**src/rtl/instr_fetch_queue_if.sv**
```systemverilog
// Fetch-queue bus: ROM address/data, decoder control and head-of-queue outputs.
// The slave side is the queue itself; the master side is the ROM/decoder environment.
interface instr_fetch_queue_if #(
   parameter int D     = 12,
   parameter int W     = 9,
   parameter int DEPTH = 4
);
   localparam int CW = $clog2(DEPTH + 1);

   logic [D-1:0]  rom_addr;
   logic [W-1:0]  rom_data;
   logic          fetch_en;
   logic          consume;
   logic          redirect;
   logic [D-1:0]  redirect_target;
   logic          instr_valid;
   logic [W-1:0]  instr;
   logic [D-1:0]  instr_pc;
   logic [CW-1:0] count;

   modport slave (
      input  rom_data, fetch_en, consume, redirect, redirect_target,
      output rom_addr, instr_valid, instr, instr_pc, count
   );

   modport master (
      output rom_data, fetch_en, consume, redirect, redirect_target,
      input  rom_addr, instr_valid, instr, instr_pc, count
   );
endinterface

```
**src/rtl/instr_fetch_queue.sv**
```systemverilog
// Instruction prefetch FIFO: fetches from a combinational ROM into a circular
// queue tagged with the fetch address; a taken branch flushes and reloads.
module instr_fetch_queue #(
   parameter int D     = 12,
   parameter int W     = 9,
   parameter int DEPTH = 4
) (
   input logic                 clk_i,
   input logic                 reset_i,
   instr_fetch_queue_if.slave  bus
);
   localparam int CW = $clog2(DEPTH + 1);
   localparam int PW = $clog2(DEPTH);
   localparam logic [CW-1:0] FULL_CNT = CW'(DEPTH);

   typedef struct packed {
      logic [W-1:0] code;
      logic [D-1:0] pc;
   } entry_t;

   entry_t        mem_q [DEPTH];
   logic [D-1:0]  fetch_pc_q, fetch_pc_d;
   logic [PW-1:0] wr_ptr_q, wr_ptr_d;
   logic [PW-1:0] rd_ptr_q, rd_ptr_d;
   logic [CW-1:0] count_q, count_d;
   logic          push, pop, nonempty;

   assign nonempty = (count_q != '0);
   assign pop      = bus.consume & nonempty;
   // A full queue still accepts a fetch when the head retires the same cycle.
   assign push     = bus.fetch_en & ~bus.redirect & ((count_q < FULL_CNT) | pop);

   always_comb begin
      fetch_pc_d = fetch_pc_q;
      wr_ptr_d   = wr_ptr_q;
      rd_ptr_d   = rd_ptr_q;
      count_d    = count_q;
      if (bus.redirect) begin
         fetch_pc_d = bus.redirect_target;
         wr_ptr_d   = '0;
         rd_ptr_d   = '0;
         count_d    = '0;
      end else begin
         if (push) begin
            fetch_pc_d = fetch_pc_q + 1'b1;
            wr_ptr_d   = wr_ptr_q + 1'b1;
         end
         if (pop) rd_ptr_d = rd_ptr_q + 1'b1;
         count_d = count_q + CW'(push) - CW'(pop);
      end
   end

   always_ff @(posedge clk_i or posedge reset_i) begin
      if (reset_i) begin
         fetch_pc_q <= '0;
         wr_ptr_q   <= '0;
         rd_ptr_q   <= '0;
         count_q    <= '0;
      end else begin
         fetch_pc_q <= fetch_pc_d;
         wr_ptr_q   <= wr_ptr_d;
         rd_ptr_q   <= rd_ptr_d;
         count_q    <= count_d;
      end
   end

   // Storage is deliberately unreset; the head mask below hides stale contents.
   always_ff @(posedge clk_i) begin
      if (push) mem_q[wr_ptr_q] <= {bus.rom_data, fetch_pc_q};
   end

   assign bus.rom_addr    = fetch_pc_q;
   assign bus.count       = count_q;
   assign bus.instr_valid = nonempty;
   assign bus.instr       = nonempty ? mem_q[rd_ptr_q].code : '0;
   assign bus.instr_pc    = nonempty ? mem_q[rd_ptr_q].pc   : '0;
endmodule
```
**src/flat_wrapper.sv**
```systemverilog
// flat-port wrapper written by rule: the top's interface ports become plain ports
module instr_fetch_queue_flat 
#(
   parameter int D     = 12,
   parameter int W     = 9,
   parameter int DEPTH = 4
)
  (clk_i, reset_i, bus_rom_data, bus_fetch_en, bus_consume, bus_redirect, bus_redirect_target, bus_rom_addr, bus_instr_valid, bus_instr, bus_instr_pc, bus_count);
  instr_fetch_queue_if #(.D(D), .W(W), .DEPTH(DEPTH)) bus_i ();
  input logic clk_i;
  input logic reset_i;
  input wire logic [$bits(bus_i.rom_data)-1:0] bus_rom_data;
  input wire logic [$bits(bus_i.fetch_en)-1:0] bus_fetch_en;
  input wire logic [$bits(bus_i.consume)-1:0] bus_consume;
  input wire logic [$bits(bus_i.redirect)-1:0] bus_redirect;
  input wire logic [$bits(bus_i.redirect_target)-1:0] bus_redirect_target;
  output wire logic [$bits(bus_i.rom_addr)-1:0] bus_rom_addr;
  output wire logic [$bits(bus_i.instr_valid)-1:0] bus_instr_valid;
  output wire logic [$bits(bus_i.instr)-1:0] bus_instr;
  output wire logic [$bits(bus_i.instr_pc)-1:0] bus_instr_pc;
  output wire logic [$bits(bus_i.count)-1:0] bus_count;
  assign bus_i.rom_data = bus_rom_data;
  assign bus_i.fetch_en = bus_fetch_en;
  assign bus_i.consume = bus_consume;
  assign bus_i.redirect = bus_redirect;
  assign bus_i.redirect_target = bus_redirect_target;
  assign bus_rom_addr = bus_i.rom_addr;
  assign bus_instr_valid = bus_i.instr_valid;
  assign bus_instr = bus_i.instr;
  assign bus_instr_pc = bus_i.instr_pc;
  assign bus_count = bus_i.count;
  instr_fetch_queue #(.D(D), .W(W), .DEPTH(DEPTH)) u_core (.clk_i(clk_i), .reset_i(reset_i), .bus(bus_i));
endmodule
```
**config.mk**
```make
export PLATFORM = asap7
export DESIGN_NAME = instr_fetch_queue_flat
export DESIGN_NICKNAME = d
export VERILOG_FILES = /design/src/rtl/instr_fetch_queue_if.sv /design/src/rtl/instr_fetch_queue.sv /design/src/flat_wrapper.sv
export SDC_FILE = /design/constraint.sdc
export NUM_CORES = 1
export LEC_CHECK = 0
export ABC_AREA = 1
export BUFFER_PORTS_ARGS = -buffer_cell BUFx2_ASAP7_75t_R
export CAP_MARGIN = 5
export CORE_MARGIN = 1.5
export CORE_UTILIZATION = 59
export CORNER = BC
export CTS_BUF_LIST = BUFx4_ASAP7_75t_R BUFx8_ASAP7_75t_R BUFx16f_ASAP7_75t_R
export CTS_CLUSTER_DIAMETER = 50
export DETAILED_ROUTE_END_ITERATION = 10
export GPL_TIMING_DRIVEN = 0
export HOLD_SLACK_MARGIN = 8.0
export PLACE_DENSITY = 0.82
export SETUP_SLACK_MARGIN = 40.0
export SLEW_MARGIN = 15
export SYNTH_ARGS = -nofsm -noshare
export SYNTH_HDL_FRONTEND = slang
export SYNTH_SLANG_ARGS = --single-unit
```
**constraint.sdc**
```tcl
# times in ps, capacitances in fF
create_clock -name clk_i -period 220 [get_ports clk_i]
set_input_delay 11 -clock clk_i [delete_from_list [all_inputs] [get_ports clk_i]]
set_output_delay 11 -clock clk_i [all_outputs]
set_load 1 [all_outputs]
```
Word level (Yosys, flattened, before mapping)
Memory sizes are Yosys's and may differ from the RTL's.
Index checks and enable logic that the tools add are counted.
{"block": "op_classes", "addsub": 5, "order_cmp": 1, "muxes": 11, "bitwise_logic": 5, "n_reduce_logical": 3}
{"cell": "two-way mux 12 bit", "n": 3}
{"cell": "adder 12 x 1 -> 12 bit (second input constant)", "n": 1}
{"cell": "two-way mux 9 bit", "n": 1}
{"cell": "two-way mux 2 bit", "n": 4}
{"cell": "adder 2 x 1 -> 2 bit (second input constant)", "n": 2}
{"cell": "nonzero test 2 bit", "n": 2}
{"cell": "adder 3 x 1 -> 3 bit", "n": 1}
{"cell": "AND 1 bit", "n": 3}
{"cell": "< comparator 3 bit (second input constant)", "n": 1}
{"cell": "two-way mux 3 bit", "n": 1}
{"cell": "nonzero test 3 bit", "n": 1}
{"cell": "subtractor 3 x 1 -> 3 bit", "n": 1}
{"cell": "two-way mux 1 bit", "n": 2}
{"cell": "NOT 1 bit", "n": 1}
{"cell": "bitwise OR 1 bit", "n": 1}
{"block": "totals", "reg_bits": 19, "mem_bits_rw": 84, "in_bits": 26, "output_inout_bits": 37, "wordCells": 30, "n_memories": 1}
{"memory": "u_core.mem_q", "words": 4, "word_bits": 21, "read_ports": 1, "rd_clocked_by_memory_dff": 0, "write_ports": 1, "line_no": "instr_fetch_queue.sv:21", "rtl": "entry_t mem_q [DEPTH];"}

Longest topological paths before layout
Gate-level depths: netlist of run 1.
{"block": "depth", "word_depth": 7, "ltp_mapped": 7, "mapped_depth_nobuf": 7}

Worst setup path before layout of run 1
OpenSTA, ideal clock, no wires.
{"block": "synth_timing", "kind": "register to register", "startpoint": "register u_core.count_q[2], in the netlist u_core.bus.count[2]", "endpoint": "memory u_core.mem_q[1][10] (netlist bit)", "setup_time_ps": 15.1, "arrival_ps": 157.0, "t_required_ps": 204.9, "path_slack_ps": 47.8, "path_stages_with_launch": 7, "n_path_buf": 2, "synth_period_minus_slack_ps": 172.2, "cell_sequence": "DFFASRHQNx1 > OAI21x1 > OR4x1 > BUFx6f > BUFx12f > NAND2x1 > OA21x2"}
{"block": "synth_between", "elab_chain_cells": 6, "elab_cells_between_ends": 7, "cone_classes": "1 x order compare; 2 x mux; 3 x bitwise; 1 x reduce/logical"}
{"element": "start: declaration", "line_no": "instr_fetch_queue.sv:25", "rtl": "logic [CW-1:0] count_q, count_d;"}
{"element": "start signal: assignment", "line_no": "instr_fetch_queue.sv:63", "rtl": "count_q <= count_d;"}
{"element": "branches (longest 2 deep; another with < comparator 3 bit)"}
{"element": "bitwise OR 1 bit (*)", "line_no": "instr_fetch_queue.sv:31", "rtl": "assign push = bus.fetch_en & ~bus.redirect & ((count_q < FULL_CNT) | pop);"}
{"element": "AND 1 bit (*)", "line_no": "instr_fetch_queue.sv:31"}
{"element": "two-way mux 1 bit (*)", "line_no": "instr_fetch_queue.sv:69", "rtl": "if (push) mem_q[wr_ptr_q] <= {bus.rom_data, fetch_pc_q};"}
{"element": "two-way mux 1 bit (implied by the code) (*)", "line_no": "instr_fetch_queue.sv:69"}
{"element": "end: declaration", "line_no": "instr_fetch_queue.sv:21"}
Every way passes the cells marked *.

Worst setup path in the final report of run 1
{"block": "layout_timing", "startpoint": "register u_core.rd_ptr_q[1]", "endpoint": "output port bus_instr[8]"}
{"block": "layout_between", "elab_chain_cells": 2}
{"element": "start: declaration", "line_no": "instr_fetch_queue.sv:24", "rtl": "logic [PW-1:0] rd_ptr_q, rd_ptr_d;"}
{"element": "start signal: assignment", "line_no": "instr_fetch_queue.sv:62", "rtl": "rd_ptr_q <= rd_ptr_d;"}
{"element": "memory (4 x 21 bit)"}
{"element": "two-way mux 9 bit", "line_no": "instr_fetch_queue.sv:75", "rtl": "assign bus.instr = nonempty ? mem_q[rd_ptr_q].code : '0;"}
{"element": "end: declaration", "line_no": "flat_wrapper.sv:19", "rtl": "output wire logic [$bits(bus_i.instr)-1:0] bus_instr;"}
Every way passes these cells.

==> results of run 1 <==
[timing repair]
| item | CTS | global route |
|---|---|---|
| gates resized for setup | 104 | 100 |
| endpoints found under the hold margin | 73 | 2 |
| setup buffers | 26 | 9 |
| endpoints found under the setup margin | 96 | 119 |
| cloned | 11 | 6 |
| hold buffers | 63 | 2 |
| pin swaps | 21 | 12 |
[path summary, 6_finish.rpt]
kind / start / end / slack [ps] / cells past startpoint
worst max register to register: u_core.bus.count[2]$_DFF_PP0_ / u_core.mem_q[1][20]$_DFFE_PP_ / 23 / 9
worst max-delay path: u_core.rd_ptr_q[1]$_DFFE_PP0P_ / bus_instr[8] / 7 / 6
max in group asynchronous: reset_i / u_core.bus.count[2]$_DFF_PP0_ / 185 / 4
worst min-delay path: bus_redirect_target[3] / u_core.bus.rom_addr[3]$_DFFE_PP0P_ / 11 / 5
worst min register to register: u_core.mem_q[3][18]$_DFFE_PP_ / u_core.mem_q[3][18]$_DFFE_PP_ / 46 / 2
min in group asynchronous: reset_i / u_core.bus.rom_addr[5]$_DFFE_PP0P_ / 14 / 4
[per-layer routing]
layer | wire length (um) | track usage, % | up-vias
M1 | - | - | 2188
M2 | 655 | 25.98 | 3391
M3 | 1084 | 23.15 | 550
M4 | 279 | 2.224 | 65
M5 | 52 | 2.612 | 0
M6 | 0 | 0 | 0
M7 | 0 | 0 | -
[metrics by stage]
stage,hold slack (ps),cell area (um^2)
floorplan,12.44,74.18
CTS,8.129,94.20
finish,10.66,100.6
detailed placement,26.34,81.04
global placement,25.91,81.04
global route,8.317,100.6
[sequential cells by signal (all words and copies together) (netlist names)]
| signal | cells |
|---|---|
| u_core.mem_q | 84 |
| u_core.bus.rom_addr | 12 |
| u_core.bus.count | 3 |
| u_core.rd_ptr_q | 2 |
| u_core.wr_ptr_q | 2 |
[tightest hold or removal path, stage by stage]
cell and delay (ps):
BUFx2 10, BUFx2 12, BUFx2 12, AO22x1 15
AO21x1 13
[power breakdown]
part | total [mW] | internal, mW | switching [mW]
clock network | 0.398 | 0.164 | 0.234
logic | 1.03 | 0.630 | 0.397
registers | 1.25 | 1.03 | 0.221
total | 2.67 | 1.82 | 0.852
[layout make-up]
type	count	area [um^2]	area share, %
tie cells	19	0.8311	0.8263
flip-flops and latches	103	31.70	31.52
clock buffers	14	1.502	1.493
repair buffers	178	16.56	16.47
repair inverters	1	0.05832	0.05799
clock inverters	2	0.1166	0.1160
inverters	28	1.400	1.392
multi-input cells	361	40.08	39.85
plain buffers	40	5.992	5.958
well taps	80	2.333	2.320
[kinds of logic after synthesis]
kind of cell           Yosys count  synth area share [%]
XOR/XNOR                         7                 1.530
AND/OR/NAND/NOR                128                 15.99
flip-flops                     103                 43.19
other                            1               0.05959
buffers and inverters           68                 8.482
AO/OA/AOI/OAI                  226                 30.75
[layout by cell type, fill, tap and decap left out, types with 8 or more instances in the layout]
master and n:
BUFx2 108, AO21x1 96, OA21x2 85, DFFHQNx1 84, NAND2x2 75, BUFx3 57, BUFx6f 31, AOI21x1 25
INVx1 21, DFFASRHQNx1 19, TIEHIx1 19, BUFx12f 18, NAND2x1 16, BUFx4 14, NOR2x1 12, INVx2 8
==> flow_summary.ini, run 1 <==
[timing]
rsz0062_at_grt = true
final_max_slew_viol_count = 0
fin_tns_setup_ps = 0
min_period_over_period_pct = 97.03
setup_viol = 0
tightest_slew_ps = 126.4
finalHoldViolations = 0
slew_headroom_pct = 60.49
period_minus_slack_ps = 213.5
fmax_mhz = 4685
skew_ps = 4.184
setup_slack_ps = 6.542

[synth]
syn_area_um2 = 73.40
synth_area_leader_cell = DFFHQNx1
synth-seq-cells = 103
avgSynthCellArea_um2 = 0.1377
synth_cells = 533
netlist.area_leader.share_pct = 33.37
seq_area_frac_synth_pct = 43.19
async_flop_share_pct = 18.45
yosysUniqueCellTypes = 28
ys_warn_count = 1
synthFlopType = DFFHQNx1
synth.area.top_cells = DFFHQNx1 33%, OA21x2 12%, AO21x1 11%
yosysMostFrequentCell = AO21x1
ys_top_cells_by_count = 96 x AO21x1, 91 x NAND2x1, 85 x OA21x2, 84 x DFFHQNx1, 25 x AOI21x1

[final_layout]
drive_above_1_share_pct = 56.84
fin_cells = 826
nets = 767
areaGrowthSynthToFinish_pct = 37.03
antennaDiodeCount = 0
final_util_pct = 83.71
num-fill-cells = 443

[floorplanning]
die_w_um = 14.15
num_io_pins = 63
die_y_um = 14.15
start_util_pct = 61.09
core_um2 = 120.1
fp-row-count = 40
dieArea_um2 = 200.3

[power]
leakagePower_nw = 73.46
report.power.total_mw = 2.674
powerDensity_nw_per_um2 = 26590
peakVddDrop_v = 0.01640

[grt]
grt_pass1_vias = 5353
grt_overflow_total = 0
grt_usage_pct = 11.11
grt_pass1_wl_um = 2789
grt_max_degree = 20

[setup_path]
worstSetupEndpointType = output port
critPathTopFamily = buffers and inverters
critPathKind = register to output port
cp_slowest_cell = DFFASRHQNx1
crit_chain = BUFx3, BUFx3, AO21x1, AO21x1, AOI21x1, BUFx2
cp-start-kind = register
critPathRequiredTime_ps = 209
cp_max_fo = 5
path_buf_inv = 3
arrival_ps = 202
critical_path.max_stage_delay_ps = 49

[routing]
dr.pass1.iters = 4
wl_per_cell_um = 2.508
routed_wirelength_um = 2072
drc = 0
postRouteAntennaNets = 0
drt_iter0_drc = 199
dr_total_vias = 6194
post_drt_via_cell_ratio = 7.499

[place]
dp_cells = 693
place_congestion = 0.5674
dp_hpwl_um = 1087
portBuffers = 62
place_ws_ps = 33.71

[flow_run]
cap_viol_max_count = 0

[cts]
htree_levels = 3
cts_sinks = 103
clk_pin_slew_ps = 22
clk_root_buffer_cell = BUFx4
cts_tree = done
clockBufferDepth = 2
clk_latency_ps = 50
cts_buffers = 9

[outcome]
status = finished clean

[min_path]
hold_class = input pin to register
No activity file was read; power rests on OpenSTA's default activity.
==> run 2, diff against run 1 <==
- REMOVE_ABC_BUFFERS: not set -> 1
==> run 2 against run 1 <==
Critical path type unchanged. Setup slack worse by 4.8 ps. Fmax down 2.2%. Count of clock-buffer cells in the layout down 3. Sequential power about the same. Largest cell class unchanged. Via count down 3.6%. Highest routed layer unchanged. Final cell count down 0.97%. Sequential share of layout area up 1.2 points.
==> flow_summary.ini, run 2 (synthesis results as in run 1) <==
[outcome]
status = finished clean

[cts]
clockBufferDepth = 2
clk_root_buffer_cell = BUFx4
clk_latency_ps = 51
cts_sinks = 103
cts_buffers = 9
clk_pin_slew_ps = 22
cts_tree = done
htree_levels = 3

[setup_path]
reg2reg_from = u_core.bus.count[2]$_DFF_PP0_
cp-start-kind = register
arrival_ps = 207
cp_slowest_cell = DFFASRHQNx1
critical_path.max_stage_delay_ps = 52
cpMostUsedCell = BUFx6f
reg2reg_slack_ps = 19
critPathRequiredTime_ps = 209
cp_max_fo = 21
path_buf_inv = 3
r2r_cells = 7
critPathKind = register to output port
crit_chain = BUFx6f, BUFx6f, AO21x1, AOI21x1, BUFx3
r2r_end = u_core.mem_q[1][15]$_DFFE_PP_
worstSetupEndpointType = output port
critPathTopFamily = buffers and inverters

[floorplanning]
die_w_um = 14.15
start_util_pct = 61.09
dieArea_um2 = 200.3
num_io_pins = 63
die_y_um = 14.15
fp-row-count = 40
core_um2 = 120.1

[routing]
postRouteAntennaNets = 0
post_drt_via_cell_ratio = 7.303
wl_per_cell_um = 2.462
dr.pass1.iters = 4
drc = 0
wl_m4_um = 313
drt_iter0_drc = 142
m2_length_um = 582
routed.top_layer = M5
dr_wl_m3_um = 1064
dr_total_vias = 5974
routed_wirelength_um = 2014

[power]
powerDensity_nw_per_um2 = 26930
report.power.total_mw = 2.605
seqPwrFrac_pct = 46.8
pwr-share-comb_pct = 36.4
switching_power_mw = 0.8352
p_int_mw = 1.770
leakagePower_nw = 67.63
power_frac_clock_pct = 16.7
peakVddDrop_v = 0.01776
switching_share_pct = 32.06

[final_layout]
nets = 759
drive_above_1_share_pct = 51.76
largest-register = u_core.mem_q
final_util_pct = 80.52
areaGrowthSynthToFinish_pct = 31.80
final_common_cell = BUFx2
fin_cells = 818
largest_register_ffs = 84
antennaDiodeCount = 0
final_cell_mix = 114 x BUFx2, 96 x AO21x1, 85 x OA21x2

[timing]
setup_slack_ps = 1.703
slew_headroom_pct = 62.08
rsz0062_at_grt = true
final_max_slew_viol_count = 0
tightest_slew_ps = 121.3
skew_ps = 4.246
finalHoldViolations = 0
min_period_over_period_pct = 99.23
fmax_mhz = 4581
setup_viol = 0
fin_tns_setup_ps = 0
period_minus_slack_ps = 218.3

[min_path]
holdPathEnd = u_core.bus.rom_addr[7]$_DFFE_PP0P_
min_from = bus_redirect_target[7]
hold_class = input pin to register
holdPathStages = 5

[place]
place_congestion = 0.5134
place_ws_ps = -173.7
dp_hpwl_um = 875.3
dp_cells = 658
portBuffers = 62

[flow_run]
cap_viol_max_count = 0

[grt]
grt_pass1_wl_um = 2816
grt_overflow_total = 0
grt_usage_pct = 11.36
grt_pass1_vias = 5463
grt_max_degree = 25
-- run 2: per-layer routing --
metal | track usage, % | vias up
M7 | 0 | -
M6 | 0 | 0
M5 | 3.214 | 0
M4 | 3.646 | 71
M3 | 23.97 | 558
M2 | 24.47 | 3151
M1 | - | 2194
-- run 2: per-stage QoR --
stage	cell area [um^2]	hold slack [ps]
floorplan	69.24	8.307
finish	96.74	10.02
CTS	90.86	8.077
global route	96.74	9.184
global placement	76.09	25.66
detailed placement	76.95	26.03
-- run 2: worst max-delay path by stage --
stage | startpoint | end | slack, ps | cells after the start
floorplan | u_core.rd_ptr_q[0]$_DFFE_PP0P_ | u_core.rd_ptr_q[1]$_DFFE_PP0P_ | -93 | 4
global placement | u_core.rd_ptr_q[0]$_DFFE_PP0P_ | bus_instr_pc[4] | -175 | 5
detailed placement | u_core.rd_ptr_q[0]$_DFFE_PP0P_ | bus_instr_pc[4] | -174 | 5
CTS | u_core.rd_ptr_q[0]$_DFFE_PP0P_ | bus_instr_pc[4] | 15 | 6
global route | u_core.rd_ptr_q[0]$_DFFE_PP0P_ | bus_instr_pc[6] | -3 | 5
finish | u_core.rd_ptr_q[0]$_DFFE_PP0P_ | bus_instr_pc[6] | 2 | 5
-- run 2: power by group through the flow --
stage / Combinational (mW) / Clock, mW / Sequential, mW
floorplan: 0.631 / 0 / 1.20
global placement: 0.749 / 0 / 1.21
detailed placement: 0.758 / 0 / 1.22
CTS: 0.863 / 0.431 / 1.19
global route: 0.981 / 0.453 / 1.23
finish: 0.949 / 0.436 / 1.22
-- run 2: area by class of cell --
cell class	count	area, um^2
tie cells	19	0.8311
clock inverters	5	0.4520
clock buffers	11	1.414
repair buffers	202	19.39
well taps	80	2.333
multi-input cells	369	39.07
flip-flops and latches	103	31.70
inverters	28	1.458
repair inverters	1	0.08748
fillers	467	23.40
-- run 2: what timing repair did --
action                                 4_1_cts  5_1_grt
endpoints found under the hold margin       71        1
setup buffers                               30       25
hold buffers                                70        1
setup endpoints to repair                  116      114
cloned                                      12        6
pin swaps                                   12       24
resized for setup                           67       59
-- run 2: worst min-delay path, cell delays in order --
cell and delay (ps):
BUFx2 10, BUFx2 12, BUFx2 12, AO22x1 15
AO21x1 14
==> run 3, diff against run 2 <==
- CELL_PAD_IN_SITES_DETAIL_PLACEMENT: not set -> 1
- CELL_PAD_IN_SITES_GLOBAL_PLACEMENT: not set -> 1
- CORE_UTILIZATION: 59 -> 47
- PLACE_DENSITY: 0.82 -> not set
- PLACE_DENSITY_LB_ADDON: not set -> 0.1
==> run 3 against run 2 <==
Fmax grew 1.8%. Clock power shrank 12%. Flip-flop and latch count is the same. Register-to-register slack lost 9 ps. Critical endpoint is now bus_instr_pc[8]. Sequential power is essentially flat.
==> flow_summary.ini, run 3 (synthesis results as in run 1) <==
[setup_path]
arrival_ps = 203
cp_max_fo = 9
critPathKind = register to output port
worstSetupEndpointType = output port
critical_path.max_stage_delay_ps = 52
r2r_cells = 8
critPathRequiredTime_ps = 209
crit_chain = BUFx6f, BUFx12f, AO21x1, AO21x1, AOI21x1, BUFx3
cp_slowest_cell = DFFASRHQNx1
cp-start-kind = register
reg2reg_slack_ps = 11
cpMostUsedCell = AO21x1

[floorplanning]
start_util_pct = 48.43
fp-row-count = 45
core_um2 = 151.6
num_io_pins = 63
die_w_um = 15.50
die_y_um = 15.50
dieArea_um2 = 240.1

[final_layout]
final_common_cell = BUFx2
nets = 772
largest-register = u_core.mem_q
antennaDiodeCount = 0
final_util_pct = 65.74
drive_above_1_share_pct = 56.86
areaGrowthSynthToFinish_pct = 35.76
largest_register_ffs = 84
fin_area_um2 = 99.64
final_cell_mix = 114 x BUFx2, 96 x AO21x1, 85 x OA21x2

[grt]
grt_busiest_layer = M2
grt_pass1_vias = 5736
grt_overflow_total = 0
m2_usage_pct = 24.20
grt_pass1_wl_um = 3332
grtUsagem4_pct = 3.994
grt_usage_pct = 11.27
grt_max_degree = 27
use_m3_pct = 23.77

[timing]
tightest_slew_ps = 134.5
fmax_mhz = 4666
final_max_slew_viol_count = 0
finalHoldViolations = 0
slew_headroom_pct = 57.97
min_period_over_period_pct = 97.43
fin_tns_setup_ps = 0
skew_ps = 4.706
period_minus_slack_ps = 214.3
setup_viol = 0
rsz0062_at_grt = true

[power]
peakVddDrop_v = 0.007779
report.power.total_mw = 2.621
powerDensity_nw_per_um2 = 26300
leakagePower_nw = 69.71

[routing]
routed_wirelength_um = 2410
postRouteAntennaNets = 0
dr.pass1.iters = 4
drc = 0
wl_per_cell_um = 2.866
post_drt_via_cell_ratio = 7.512
dr_total_vias = 6318
drt_iter0_drc = 109

[cts]
htree_levels = 3
clk_root_buffer_cell = BUFx4
clk_pin_slew_ps = 22
clockBufferDepth = 2
cts_tree = done
cts_buffers = 9
cts_sinks = 103
clk_latency_ps = 52

[place]
place_congestion = 0.5367
portBuffers = 62
dp_hpwl_um = 941.8
place_area_um2 = 77.35

[min_path]
hold_class = input pin to register
holdPathStages = 5

[flow_run]
cap_viol_max_count = 0

[outcome]
status = finished clean
[run 3: cell types whose count changed in the layout (fill, tap and decap cells not counted), moves of 3 or more]
cell	before	now
BUFx3	44	55
NAND2x1	52	26
BUFx12f	9	6
INVx5	4	1
BUFx6f	29	26
INVx2	3	8
AO22x2	1	6
BUFx4f	2	5
NAND2x2	39	65
AO22x1	6	1
[run 3: critical path, delay by kind of cell (launching register included)]
kind | cells | cell delay, ps
flip-flops | 1 | 52
buffers and inverters | 3 | 51
AO/OA/AOI/OAI | 3 | 44
[run 3: timing repair]
action,CTS,global route
pin swaps,17,26
endpoints found under the hold margin,70,2
resized for setup,111,57
setup endpoints to repair,116,121
setup buffers,48,15
gates cloned,19,5
hold buffers,69,2
[run 3: worst paths after layout]
kind | start | endpoint
min in group asynchronous | reset_i | u_core.wr_ptr_q[1]$_DFFE_PP0P_
max reg2reg | u_core.bus.count[2]$_DFF_PP0_ | u_core.mem_q[0][8]$_DFFE_PP_
min reg2reg | u_core.mem_q[0][9]$_DFFE_PP_ | u_core.mem_q[0][9]$_DFFE_PP_
max in group asynchronous | reset_i | u_core.bus.rom_addr[4]$_DFFE_PP0P_
max | u_core.rd_ptr_q[0]$_DFFE_PP0P_ | bus_instr_pc[8]
min | bus_rom_data[2] | u_core.mem_q[1][14]$_DFFE_PP_
[run 3: power breakdown]
part           total, mW  internal [mW]  switching (mW)
Sequential          1.23           1.03           0.204
Clock              0.382          0.147           0.235
Combinational       1.01          0.601           0.406
Total               2.62           1.78           0.846
[run 3: cell type report]
cell class | count | area (um^2)
clock buffers | 12 | 1.298
clock inverters | 4 | 0.2479
fillers | 1119 | 51.92
inverters | 28 | 1.502
multi-input cells | 372 | 41.07
flip-flops and latches | 103 | 31.70
well taps | 90 | 2.624
tie cells | 19 | 0.8311
repair buffers | 210 | 20.09
repair inverters | 3 | 0.2770
[run 3: per-layer routing]
layer  vias up  wire length, um
M1        2228                -
M2        3547              817
M3         485             1226
M4          58              291
M5           0               74
M6           0                0
M7           -                0
[run 3: per-stage QoR]
step                cells  hold slack, ps  setup slack, ps
floorplan             511           8.307           -93.48
global placement      663           25.46           -190.3
detailed placement    667           26.33           -192.1
CTS                   819           8.199            13.43
global route          841           11.58           0.4430
finish                841           12.84            5.661
